===== src/rtl/mem_arbiter.sv =====
// +------------------------------------------------------------------------+
// | mem_arbiter: grants one core I/D cache port at a time to a single RAM.  |
// | Rev 1.0 - initial release                                               |
// +------------------------------------------------------------------------+
`default_nettype none

module mem_arbiter #(
  parameter int CPUS   = 2,
  parameter int WORD_W = 32
) (
  input  logic                          CLK,
  input  logic                          nRST,
  input  logic [CPUS-1:0]               iREN,
  input  logic [CPUS-1:0][WORD_W-1:0]   iaddr,
  output logic [CPUS-1:0]               iwait,
  output logic [CPUS-1:0][WORD_W-1:0]   iload,
  input  logic [CPUS-1:0]               dREN,
  input  logic [CPUS-1:0]               dWEN,
  input  logic [CPUS-1:0][WORD_W-1:0]   daddr,
  input  logic [CPUS-1:0][WORD_W-1:0]   dstore,
  output logic [CPUS-1:0]               dwait,
  output logic [CPUS-1:0][WORD_W-1:0]   dload,
  output logic                          ramREN,
  output logic                          ramWEN,
  output logic [WORD_W-1:0]             ramaddr,
  output logic [WORD_W-1:0]             ramstore,
  input  logic [WORD_W-1:0]             ramload,
  input  logic [1:0]                    ramstate
);

  localparam int         PTR_W        = (CPUS > 1) ? $clog2(CPUS) : 1;
  localparam logic [1:0] c_RAM_ACCESS = 2'd2;

  typedef enum logic [0:0] {
    IDLE = 1'b0,
    BUSY = 1'b1
  } state_t;

  state_t             r_state, w_state_nxt;
  logic [PTR_W-1:0]   r_gnt_core, w_gnt_core_nxt;
  logic               r_gnt_d, w_gnt_d_nxt;
  logic [PTR_W-1:0]   r_rr_ptr, w_rr_ptr_nxt;

  logic               w_d_hit, w_i_hit;
  logic [PTR_W-1:0]   w_d_core, w_i_core, w_idx;
  logic               w_g_req, w_done;

  always_ff @(posedge CLK or negedge nRST) begin
    if (!nRST) begin
      r_state    <= IDLE;
      r_gnt_core <= '0;
      r_gnt_d    <= 1'b0;
      r_rr_ptr   <= '0;
    end else begin
      r_state    <= w_state_nxt;
      r_gnt_core <= w_gnt_core_nxt;
      r_gnt_d    <= w_gnt_d_nxt;
      r_rr_ptr   <= w_rr_ptr_nxt;
    end
  end

  // First requesting port of each class, scanning from rr_ptr with wrap
  always_comb begin
    w_d_hit  = 1'b0;
    w_i_hit  = 1'b0;
    w_d_core = '0;
    w_i_core = '0;
    w_idx    = '0;
    for (int k = 0; k < CPUS; k++) begin
      w_idx = PTR_W'((int'(r_rr_ptr) + k) % CPUS);
      if (!w_d_hit && (dREN[w_idx] || dWEN[w_idx])) begin
        w_d_hit  = 1'b1;
        w_d_core = w_idx;
      end
      if (!w_i_hit && iREN[w_idx]) begin
        w_i_hit  = 1'b1;
        w_i_core = w_idx;
      end
    end
  end

  assign w_g_req = r_gnt_d ? (dREN[r_gnt_core] || dWEN[r_gnt_core]) : iREN[r_gnt_core];
  assign w_done  = (r_state == BUSY) && (ramstate == c_RAM_ACCESS);

  always_comb begin
    w_state_nxt    = r_state;
    w_gnt_core_nxt = r_gnt_core;
    w_gnt_d_nxt    = r_gnt_d;
    w_rr_ptr_nxt   = r_rr_ptr;
    ramREN         = 1'b0;
    ramWEN         = 1'b0;
    ramaddr        = '0;
    ramstore       = '0;
    iwait          = '1;
    dwait          = '1;
    case (r_state)
      IDLE: begin
        if (w_d_hit) begin
          w_state_nxt    = BUSY;
          w_gnt_core_nxt = w_d_core;
          w_gnt_d_nxt    = 1'b1;
        end else if (w_i_hit) begin
          w_state_nxt    = BUSY;
          w_gnt_core_nxt = w_i_core;
          w_gnt_d_nxt    = 1'b0;
        end
      end
      BUSY: begin
        if (w_g_req) begin
          if (r_gnt_d && dWEN[r_gnt_core]) begin
            ramWEN   = 1'b1;
            ramaddr  = daddr[r_gnt_core];
            ramstore = dstore[r_gnt_core];
          end else begin
            ramREN  = 1'b1;
            ramaddr = r_gnt_d ? daddr[r_gnt_core] : iaddr[r_gnt_core];
          end
        end
        // Completion outranks a same-cycle enable drop
        if (w_done) begin
          if (r_gnt_d) dwait[r_gnt_core] = 1'b0;
          else         iwait[r_gnt_core] = 1'b0;
          w_state_nxt  = IDLE;
          w_rr_ptr_nxt = PTR_W'((int'(r_gnt_core) + 1) % CPUS);
        end else if (!w_g_req) begin
          w_state_nxt = IDLE;
        end
      end
      default: w_state_nxt = IDLE;
    endcase
  end

  for (genvar g = 0; g < CPUS; g++) begin : g_load
    assign iload[g] = ramload;
    assign dload[g] = ramload;
  end

endmodule

`default_nettype wire


===== config.mk =====
export PLATFORM = asap7
export DESIGN_NAME = mem_arbiter
export DESIGN_NICKNAME = d
export VERILOG_FILES = /design/src/rtl/mem_arbiter.sv
export SDC_FILE = /design/constraint.sdc
export NUM_CORES = 1
export LEC_CHECK = 0
export BUFFER_PORTS_ARGS = -buffer_cell BUFx2_ASAP7_75t_R
export CORE_AREA = 1 1 13.8 14
export CORNER = BC
export DETAILED_ROUTE_END_ITERATION = 8
export DIE_AREA = 0 0 14.8 15
export HOLD_SLACK_MARGIN = 10.0
export MAX_ROUTING_LAYER = M5
export PLACE_DENSITY = 0.65
export SLEW_MARGIN = 0
export SYNTH_ARGS = -nofsm -noshare
export SYNTH_HDL_FRONTEND = slang
export SYNTH_SLANG_ARGS = --single-unit

===== constraint.sdc =====
# times in ps, capacitances in fF
create_clock -name CLK -period 555 [get_ports CLK]
set_clock_uncertainty 5 [all_clocks]
set_input_delay 166.5 -clock CLK [delete_from_list [all_inputs] [get_ports CLK]]
set_output_delay 166.5 -clock CLK [all_outputs]
set_load 2 [all_outputs]

== Word level (Yosys, flattened, before mapping) ==
Cells that the tools add are included.

* Flip-flop bits (word level): 4
* Bits in latches: 0
* Bits in writable memories: 0
* ROM bits: 0
* Input bits: 234
* Output and inout port bits: 198
* Logic and storage cells: 89
* Memories kept: 0

* $add $sub $neg: 2
* Multiply operators: 0
* Divide/modulo/power cells: 0
* Magnitude comparators: 4
* Equality and inequality tests: 1
* Shift-type cells: 0
* Muxes and demuxes: 63
* Bitwise logic cells: 2
* Reduce and logical (&&, ||, !) cells: 13

{| class="wikitable"
|+ Operators by type and width
! operator !! number
|-
| 32-bit two-way mux || 13
|-
| 1-bit two-way mux || 42
|-
| 2-bit two-way mux || 6
|-
| 1-bit by 2-bit less-than comparator with 1-bit output, second input constant || 3
|-
| 1-bit logical AND || 5
|-
| 2-bit AND reduction || 2
|-
| 1-bit logical OR || 3
|-
| 1-bit adder, second input constant || 2
|-
| 2-bit == test, second input constant || 1
|-
| 1-bit zero test || 2
|-
| 2-bit NOT || 1
|-
| 1-bit case mux with 2 select lines || 1
|-
| 2-bit nonzero test || 1
|-
| 1-bit demux with 1-bit select || 1
|-
| 1-bit greater-or-equal comparator, second input constant || 1
|-
| 1-bit NOT || 1
|}

== Depth between registers and ports, before layout ==
Gate-level depths: netlist of run 1.

* Depth in word-level cells: 9
* Depth in mapped cells: 7
* Gate-level depth less buffers: 4

== Worst setup path after synthesis of run 1 ==
No wires, ideal clock.

* Path type: input -> output
* Start point: in dREN[1]
* End point: out ramaddr[10]
* Arrival time: 272.0 ps
* Data required time: 383.5 ps
* Path slack: 111.5 ps
* Stages: 5
* Path buffers: 1
* Path through: OR3x1 OAI21x1 AOI211x1 BUFx3 OA211x2

* Longest elaborated chain between the ends: 6

{| class="wikitable"
|+ Ends and longest elaborated chain
! item !! RTL line !! source
|-
| start, declared || 17 || <nowiki>input logic [CPUS-1:0] dREN,</nowiki>
|-
| 1-bit two-way mux (not written as such) (2 in series) || 82 || <nowiki>assign w_g_req = r_gnt_d ? (dREN[r_gnt_core] || dWEN[r_gnt_core]) : iREN[r_gnt_core];</nowiki>
|-
| 1-bit logical OR || 82 ||
|-
| 1-bit two-way mux || 82 ||
|-
| 32-bit two-way mux || 109 || <nowiki>if (w_g_req) begin</nowiki>
|-
| 32-bit two-way mux || 96 || <nowiki>case (r_state)</nowiki>
|-
| end, declared || 25 || <nowiki>output logic [WORD_W-1:0] ramaddr,</nowiki>
|}

Every way passes these cells. The select of a mux whose other input is x is not followed.

== Worst setup path in the final report of run 1 ==
* Start point: in dWEN[1]
* End point: out ramaddr[30]

* Longest elaborated chain between the ends: 6
* Elaborated cells on any way between the ends: 8

{| class="wikitable"
|+ Ends and longest elaborated chain
! item !! RTL line !! source
|-
| start, declared || 18 || <nowiki>input logic [CPUS-1:0] dWEN,</nowiki>
|-
| 1-bit two-way mux (not written as such) (*) (2 in series) || 82, 110 ||
|-
| 1-bit logical AND or 1-bit logical OR (tied branches) || 110, 82 ||
|-
| 32-bit two-way mux or 1-bit two-way mux (tied branches) || 110, 82 ||
|-
| 32-bit two-way mux (*) || 109 ||
|-
| 32-bit two-way mux (*) || 96 ||
|}

Mark *: on every way between the ends. The rest lies on a longest branch, timed or not. The select of a mux whose other input is x is not followed.

==> summary by stage, run 1 <==
Setup path
The endpoint required time on the critical path is 384 ps. For the worst setup path, the data arrival time is 329 ps. The critical path start-end classification is in -> out. The kind of end point of the critical path is an output port. The startpoint type of the worst setup path is an input pin. The peak fanout along the critical path is 32.

Cells and area
The repair_antennas step left the layout with diodes totalling 0. The relative area change from synthesis to final layout is 25.7%. The library cells used most frequently in the layout, excluding fill and tap cells, are 271 x BUFx2, 128 x AND2x2, 98 x AO21x1, 35 x OR2x2, 34 x OA211x2.

The library cell used most frequently in the layout, excluding fill and tap cells, is BUFx2. The total of fill cells in the finished design is 860. The final standard cell area without fillers is 55.4 um2.

The share of cells above drive strength 1 is 0.785. The number of nets in the layout is 851.

Floorplan
The row count is 47. The core region is 162 um2. The die is 14.8 um wide. The starting utilization of the core area is 0.272. The total die area is 222 um2. The die span in y is 15 um. The number of top-level pins is 432.

Logic synthesis
The cell count after synthesis is 496. In this run the cell area of the synthesized design comes to 44.0 um2. The warning count from the yosys run is 1. In this run, synthesis produced a sequential element count of 4. The mean instance size in the synthesized netlist is 0.0888 um2.

The netlist uses 25 different library cells. Of the synthesized area, sequential elements account for 0.0344.

STA
Static timing analysis puts the maximum clock frequency at 2000 MHz. The share of the clock period used by the worst path is 0.902. The headroom to the max-slew limit is 0.544. Setup violations remaining at the end of the flow were counted as 0. The total count of hold-check failures in the final report is 0. The time the final worst path needs with I/O delays and setup is 501 ps.

Summed over all failing endpoints, the final setup total negative slack is 0 ps. The count of final max-slew check failures was 0. Setup repair after global routing left no endpoint under its margin. The actual slew at the worst max-slew pin is 146 ps. The final worst setup slack is 54.5 ps.

Place
The final weighted congestion in routability-driven placement is 0.602. The wire-length estimate of the detail-placed layout is 1150 um. Port buffering added 271 buffers.

The post-placement cell area is 55.1 um2. OpenSTA, run right after detailed placement, puts the worst setup slack at 61.9 ps.

Drt
Summed over all layers, the routed wires come to 1410 um. For this run, the detailed router's first-pass iteration total came to 3. The final routed wire length divided by cell count is 1.99 um. Summed over all nets, wire length on M3 after detailed routing comes to 513 um. In this run the remaining antenna-violating nets after routing total 0. The detailed-route via count is 4436. In the detailed route, the total length drawn on M4 is 197 um. The total routed wire length on the M2 layer is 487 um. The first routing iteration left 136 violations. In the routed design, unresolved DRC markers number 0. The highest layer touched by signal routing is M5.

The number of vias per cell after detailed routing is 6.26.

Power
The largest voltage drop on the vdd net is 4.44 mV. The total power after layout is 754 uW. The power per cell area is 13600 nW/um2.

In this run the static leakage power is 0.0382 uW.

CTS
Clock-pin slew was measured on the worst setup and hold paths at 8 ps. In this run the number of H-tree levels came out at 1. The clock tree from TritonCTS is done.

The post-cts resize count is 0. The number of hold-repair buffers added at the cts stage is 0. Post-CTS timing repair inserted 0 buffers for setup.

Clock latency on the worst-skew pair, taken at its later pin, is 33 ps. The root buffer selected by CTS is BUFx4. Clock tree synthesis found a total of 4 sinks. The number of clock buffers inserted by TritonCTS is 3.

The maximum number of buffers from clock root to sink is 2.

Worst hold path
The worst hold path belongs to the class reg -> reg.

Outcome
The run finished with clean final reports.

Global route
Entering global routing, the biggest net connects 106 pins. The first-pass GRT wire length is 2090 um. The via count of the first global-routing pass is 4296. The total overflow reported by the global router is 0. The combined global-route utilization of all metal layers is 0.0930.

Job
Max-cap violations in this run came to 0.
[Yosys cell counts]
cell type    count  share of area
INVx2            1         0.0013
OR4x1            1         0.0023
OA22x2           1         0.0033
NOR2x1           1         0.0020
DFFASRHQNx1      4          0.034
BUFx6f           4          0.013
OA21x2           1         0.0023
BUFx3            6          0.012
BUFx2          155           0.26
INVx1            5         0.0050
OR2x2           35          0.070
AO21x1          98           0.19
NOR3x1           1         0.0036
NAND2x1          4         0.0079
AOI211x1         1         0.0040
OR3x1            6          0.012
AOI21x1          1         0.0026
AOI221x1         1         0.0046
AND2x2         128           0.25
OAI21x1          4          0.011
AND2x4           1         0.0033
OA211x2         34          0.090
AO22x1           1         0.0030
NOR3x2           1         0.0066
TIEHIx1          1        0.00099
[metrics by stage]
| stage | hold slack [ps] | instances | utilization |
|---|---|---|---|
| finish | 46.8 | 709 | 0.342 |
| global route | 48.7 | 709 | 0.342 |
| CTS | 46.8 | 709 | 0.342 |
| detailed placement | 46.2 | 706 | 0.340 |
| global placement | 45.7 | 706 | 0.340 |
| floorplan | 44.1 | 499 | - |
[per-layer routing]
metal,up-vias,global-route usage
M7,-,-
M6,0,-
M5,0,0.0593
M4,356,0.0334
M3,367,0.114
M2,1973,0.151
M1,1740,-
[power breakdown]
part	switching, uW	internal, uW
combinational	310	396
sequential	11.1	19.6
clock	4.47	12.8
total	325	428
[cell families (layout without fill, tap and decap cells)]
family          count (synthesis)  after routing  synth area share
simple gates                  178            178             0.361
flops                           4              4            0.0344
buf+inv                       171            287             0.288
other cells                     1              4          0.000993
compound gates                142            142             0.315
[registers in the layout, summed over array words and instances (netlist names)]
register	cells
r_gnt_core	1
r_gnt_d	1
r_rr_ptr	1
r_state	1
[critical path, stage by stage]
cell      delay, ps
BUFx2            15
OR3x1            23
OAI21x1           7
AOI211x1         17
BUFx3            26
OA211x2          43
BUFx2            16
[area by class of cell]
cell class,instances,area (um2),share of cell area
timing repair buffer,278,20.5,0.371
multi-input combinational,320,29.8,0.538
clock buffer,3,0.306,0.00553
tie,4,0.175,0.00316
tap,94,2.74,0.0495
inverter,6,0.277,0.00500
sequential,4,1.52,0.0274
[final timing paths]
check	from	end	slack [ps]	depth (start not counted)
setup reg to reg	r_gnt_d	r_state	347	5
min in group asynchronous	nRST	r_rr_ptr	123	1
hold reg to reg	r_rr_ptr	r_rr_ptr	47	2
setup / recovery	dWEN[1]	ramaddr[30]	54	7
hold / removal	r_rr_ptr	r_rr_ptr	47	2
max in group asynchronous	nRST	r_state	412	1
No activity file was read; power rests on OpenSTA's default activity.
==> run 2, diff against run 1 <==
--- a/config.mk
+++ b/config.mk
@@ -13,6 +13,8 @@
 export HOLD_SLACK_MARGIN = 10.0
 export MAX_ROUTING_LAYER = M5
 export PLACE_DENSITY = 0.65
+export REMOVE_ABC_BUFFERS = 1
+export SETUP_SLACK_MARGIN = 30.0
 export SLEW_MARGIN = 0
 export SYNTH_ARGS = -nofsm -noshare
 export SYNTH_HDL_FRONTEND = slang
==> run 2 against run 1 <==
Against the previous run:
- total power rose by 0.52%
- wire length rose by 59%
- global-route usage rose by 5.5 points
- first-iteration DRC count fell by 10%
- sequential cell count did not move
- count of clock-buffer cells in the layout did not move
- sequential power rose by 19%
- combinational power barely moved
- cell count fell by 0.14%
- maximum frequency rose by 0.89%
- sequential share of layout area barely moved
- critical endpoint is now ramaddr[0]
- largest cell class unchanged
==> summary by stage, run 2 (synthesis results as in run 1) <==
CTS
TritonCTS created 3 clock buffers. Clock-pin slew was measured on the worst setup and hold paths at 7 ps. Clock tree synthesis selected as its root buffer the cell BUFx4. The H-tree depth reported by CTS is 1. The clock latency on the worst-skew pair is 33 ps. Post-CTS repair changed the size of 0 cells. The clock net in this run drives a total of 4 sinks. Buffers inserted to repair hold after CTS numbered 0. The post-CTS setup repair buffer count is 0. The clock tree from TritonCTS is done.

The clock passes through at most 2 buffers.

Place
The detailed-placement wirelength estimate is 1960 um. The count of buffers inserted at the top-level ports is 271. The setup slack at placement is 62.5 ps. Routability-driven placement finished with a final weighted congestion of 0.727.

The number of cells in the design after placement is 705.

Floorplan
The overall die width is 14.8 um. After floorplanning, the core was divided into 47 placement rows. The core outline area is 162 um2. From bottom edge to top edge, the die measures 15 um. The starting utilization of the core area is 0.272.

The total die area is 222 um2. 432 I/O pins were placed.

Cells and area
The commonest non-fill, non-tap cell in the layout is BUFx2. At the end of the flow the core is filled with cells to 0.341. The number of antenna diodes in the final layout is 0. The final layout contains 850 nets. The relative area change from synthesis to final layout is 25.4%. In the final layout, the share of cells above drive strength 1 is 0.785. The area taken by flip-flops and latches is 1.52 um2. In the final layout, the multi-input gates occupy 29.8 um2. Excluding fillers, the count of instances in the completed layout stands at 708.

After filler insertion, the fill cell instance count of the layout stands at 866. The top cell types in the final layout, fill and taps aside, are 271 x BUFx2, 128 x AND2x2, 98 x AO21x1, 35 x OR2x2, 34 x OA211x2.

Drt
The final route contains 4664 vias. Dividing the detail-routed via count by the number of cells gives 6.59. The wire length reported by the detailed router is 2250 um. The number of DRC violations after detailed-routing iteration 0 is 122. The post-route antenna net violation count is 0. The number of remaining DRC errors is 0. The pre-antenna-repair detailed-routing pass consisted of 3 iterations. After detailed routing, the average wire length per cell comes to 3.18 um.

Global route
The total overflow reported by the global router is 0. Entering global routing, the biggest net connects 106 pins. The first-pass GRT wire length is 2940 um. For this run, the total global-route usage over all layers was measured as 0.149. The via count of the first global-routing pass is 4449.

Setup path
The worst setup path is launched from an input pin. The signal arrival time at the worst endpoint is 325 ps. At the worst endpoint, the required time is 384 ps. The worst setup path is captured at an output port. The setup path with the least slack is of type in -> out. In this run the critical register-to-register path is launched from r_gnt_d. The first element of the critical path is dREN[1]. The peak fanout along the critical path is 32.

STA
In the finished design, the share of the clock period the worst path needs comes to 0.894. The timing-limited maximum frequency is 2020 MHz. The total count of hold-check failures in the final report is 0. Setup violations remaining at the end of the flow were counted as 0. The clock period could shrink to 496 ps. In the final timing run, aggregate negative setup slack is 0 ps.

The count of final max-slew check failures is 0. For the pin with the worst max-slew slack, the measured transition is 135 ps. The final worst setup slack is 58.9 ps. The headroom to the max-slew limit is 0.578.

Setup repair after global routing left no endpoint under its margin.

Power
The design draws 758 uW. Power spread over the standard cell area amounts to 13700 nW/um2. The largest voltage drop on the vdd net is 3.86 mV. The static leakage is 0.0381 uW.

Job
The tool flagged a number of max-cap violations equal to 0.

Outcome
The run finished with clean final reports.

Worst hold path
The startpoint of the tightest hold check path is r_rr_ptr. The worst hold-check path type is reg -> reg.
-- run 2: layer usage --
| metal | wire length [um] | vias up | share of wire | global-route usage |
|---|---|---|---|---|
| M7 | 0 | - | 0 | - |
| M6 | 0 | 0 | 0 | - |
| M5 | 521 | 0 | 0.23 | 0.158 |
| M4 | 568 | 379 | 0.25 | 0.134 |
| M3 | 533 | 466 | 0.24 | 0.118 |
| M2 | 631 | 2081 | 0.28 | 0.190 |
| M1 | - | 1738 | - | - |
-- run 2: power by group --
group | switching [uW] | internal [uW] | leakage, uW
clock network | 4.32 | 12.8 | 0.000228
logic | 311 | 393 | 0.0374
registers | 16.8 | 19.7 | 0.000485
-- run 2: path summary, 6_finish.rpt --
path | end | slack, ps | depth (start not counted)
setup reg to reg | r_state | 310 | 5
min in group asynchronous | r_gnt_core | 123 | 1
hold / removal | r_rr_ptr | 48 | 2
hold reg to reg | r_rr_ptr | 48 | 2
max in group asynchronous | r_state | 413 | 1
setup / recovery | ramaddr[0] | 59 | 7
-- run 2: critical path, cell delays in order --
cell	delay, ps
BUFx2	15
OR3x1	24
OAI21x1	7
AOI211x1	18
BUFx3	28
OA211x2	40
BUFx2	16
-- run 2: area by class of cell --
cell class | instances | area share
clock buffers | 3 | 0.00555
inverters | 6 | 0.00502
multi-input cells | 320 | 0.540
flip-flops and latches | 4 | 0.0275
well taps | 94 | 0.0496
tie cells | 4 | 0.00317
repair buffers | 277 | 0.369
-- run 2: per-stage QoR --
stage	hold WS (ps)	area [um2]
floorplan	44.1	31.8
global placement	47.0	54.9
detailed placement	46.8	54.9
CTS	47.4	55.2
global route	49.2	55.2
finish	47.6	55.2
==> run 3, diff against run 2 <==
--- a/config.mk
+++ b/config.mk
@@ -11,7 +11,6 @@
 export DETAILED_ROUTE_END_ITERATION = 8
 export DIE_AREA = 0 0 14.8 15
 export HOLD_SLACK_MARGIN = 10.0
-export MAX_ROUTING_LAYER = M5
 export PLACE_DENSITY = 0.65
 export REMOVE_ABC_BUFFERS = 1
 export SETUP_SLACK_MARGIN = 30.0
==> run 3 against run 2 <==
Against the previous run:
- count of clock-buffer cells in the layout did not move
- die area did not move
- critical path type unchanged
- first-iteration DRC count is 9.0% higher
- critical path depth stayed put
- total power about the same
- worst hold slack better by 0.39 ps
- utilization stayed put
- sequential power about the same
- register-to-register slack barely moved
- sequential cell count is the same
==> summary by stage, run 3 (synthesis results as in run 1) <==
Cells and area
Compared with the post-synthesis result, the final layout area differs by 25.4%. In the layout the commonest cells are 271 x BUFx2, 128 x AND2x2, 98 x AO21x1, 35 x OR2x2, 34 x OA211x2. The area taken by flip-flops and latches is 1.52 um2. The number of nets in the layout is 850.

The layout has 848 filler cells. In the final layout, the share of cells above drive strength 1 is 0.785. The final standard cell area without fillers is 55.2 um2. Leaving out fill and tap cells, the most frequent cell in the layout is BUFx2. The number of antenna diodes in the final layout is 0. The combined area of the multi-input logic cells is 29.8 um2.

Setup path
The critical path start-end classification is in -> out. The slowest stage of the critical path is the OA211x2 cell. In this design, the critical path's most frequently occurring cell is BUFx2. The signal on the critical path passes through BUFx2 > OR3x1 > OAI21x1 > AOI211x1 > BUFx3 > OA211x2 > BUFx2. For this run, the slowest stage of the critical path takes 41 ps. The peak fanout along the critical path is 32. STA classifies the critical path endpoint as an output port.

The worst reg-to-reg path cell count is 5. The signal arrival time at the worst endpoint is 326 ps. The startpoint type of the worst setup path is an input pin. Data on the critical path is required at its endpoint by 384 ps.

Outcome
The flow ran to the end, and the final reports show no timing, DRC or antenna violations.

Floorplan
For this configuration, the core starts out at a cell density of 0.272. The floorplan step defined a die boundary enclosing 222 um2. In this run the horizontal extent of the chip is 14.8 um. The core outline area is 162 um2. The die span in y is 15 um. 432 I/O pins were placed. The row count is 47.

Worst hold path
The worst hold path was traced through 2 stages. In this run the worst hold path is classified as reg -> reg.

Drt
The first detailed-routing pass took 3 iterations. The post-route antenna net violation count is 0. The wire length reported by the detailed router is 2240 um. The number of remaining DRC errors is 0. After detailed routing, the average wire length per cell comes to 3.17 um. The wire length on M4 is 564 um. The detailed-route via count is 4561. The total routed wire length on the M2 layer is 563 um. In this run, the number of DRC markers left after iteration 0 of detailed routing was 133.

The number of vias per cell after detailed routing is 6.44. The routed length on M3 is 530 um.

Global route
After global routing the overflow that remains totals 0. The peak-usage layer in the global routing report is M2. The via count of the first global-routing pass was 4440. The first global-routing pass estimated 2930 um of wire. The combined global-route utilization of all metal layers is 0.114. For this run, global-route usage on M4 was measured as 0.132. The pin count of the biggest net entering global routing is 106. The M2 routing resource usage after global routing is 0.171. The M3 track utilization from global routing is 0.119.

STA
For the pin with the worst max-slew slack, the measured transition is 133 ps. The count of final max-slew check failures is 0. The total count of hold-check failures in the final report came to 0. Setup repair after global routing left no endpoint under its margin. The time the final worst path needs with I/O delays and setup is 498 ps.

The headroom to the max-slew limit is 0.584. Setup slack on the critical path of the routed design comes to 57.5 ps. The share of the clock period used by the worst path is 0.896. Timing would allow up to 2010 MHz. Setup violations remaining at the end of the flow were counted as 0.

Power
Power spread over the standard cell area amounts to 13700 nW/um2. VDD sags by at most 4.21 mV. The static leakage is 0.0381 uW.

Place
Once detailed placement completed, the half-perimeter wirelength came to 1960 um. The final weighted congestion in routability-driven placement is 0.629. In this run the tool buffered the top-level ports with 271 buffer cells.

OpenSTA, run right after detailed placement, puts the worst setup slack at 61.6 ps. Once placement finished, the instance area stood at 54.9 um2.

CTS
The post-cts resize count is 0. Clock tree synthesis found a total of 4 sinks. The clock tree from TritonCTS is done.

The longest clock path from root to sink contains 2 buffers. The number of hold-repair buffers added at the cts stage is 0. The root buffer cell chosen for the clock tree is BUFx4. The number of clock buffers added by TritonCTS is 3.

The H-tree depth reported by CTS is 1. The number of setup buffers added after CTS is 0. The clock-pin slew of the registers on the worst-case setup and hold paths is 7 ps. The clock latency on the worst-skew pair is 33 ps.

Job
The tool flagged a number of max-cap violations equal to 0.
[run 3: cell counts in the layout (fill, tap and decap cells not counted)]
No cell type changed its count.
[run 3: stage by stage]
step | setup TNS [ps] | total power [uW] | util | hold WS (ps) | instances
6_report | 0 | 757 | 0.341 | 48.0 | 708
5_1_grt | 0 | 795 | 0.341 | 50.3 | 708
4_1_cts | 0 | 762 | 0.341 | 47.5 | 708
3_5_place_dp | 0 | 744 | 0.340 | 47.1 | 705
3_3_place_gp | 0 | 744 | 0.340 | 47.0 | 705
2_1_floorplan | -9714 | 585 | - | 44.1 | 334
[run 3: area by class of cell]
cell class | instances | share of cell area
Tap cell | 94 | 0.0496
Sequential cell | 4 | 0.0275
Tie cell | 4 | 0.00317
Inverter | 6 | 0.00502
Clock buffer | 3 | 0.00555
Timing Repair Buffer | 277 | 0.369
Multi-Input combinational cell | 320 | 0.540
[run 3: layer usage]
| metal | share of wire | vias to the layer above |
|---|---|---|
| M1 | - | 1738 |
| M2 | 0.25 | 2027 |
| M3 | 0.24 | 427 |
| M4 | 0.25 | 320 |
| M5 | 0.23 | 39 |
| M6 | 0.030 | 10 |
| M7 | 0.00045 | - |
[run 3: worst paths after layout]
path                           from          end  slack, ps
setup / recovery            dWEN[1]  ramaddr[11]         58
hold reg to reg            r_rr_ptr     r_rr_ptr         48
setup reg to reg            r_gnt_d      r_state        309
min in group asynchronous      nRST   r_gnt_core        123
max in group asynchronous      nRST      r_state        413
hold / removal             r_rr_ptr     r_rr_ptr         48
[run 3: worst max-delay path: cells and delay by family]
family	cells	cell delay (ps)
and+or+nand+nor	1	24
AOI/OAI and AO/OA	3	66
buffers and inverters	3	60
[run 3: where the power goes]
group          switching (uW)  internal, uW
registers                16.8          19.7
clock network            4.16          12.8
logic                     312           392
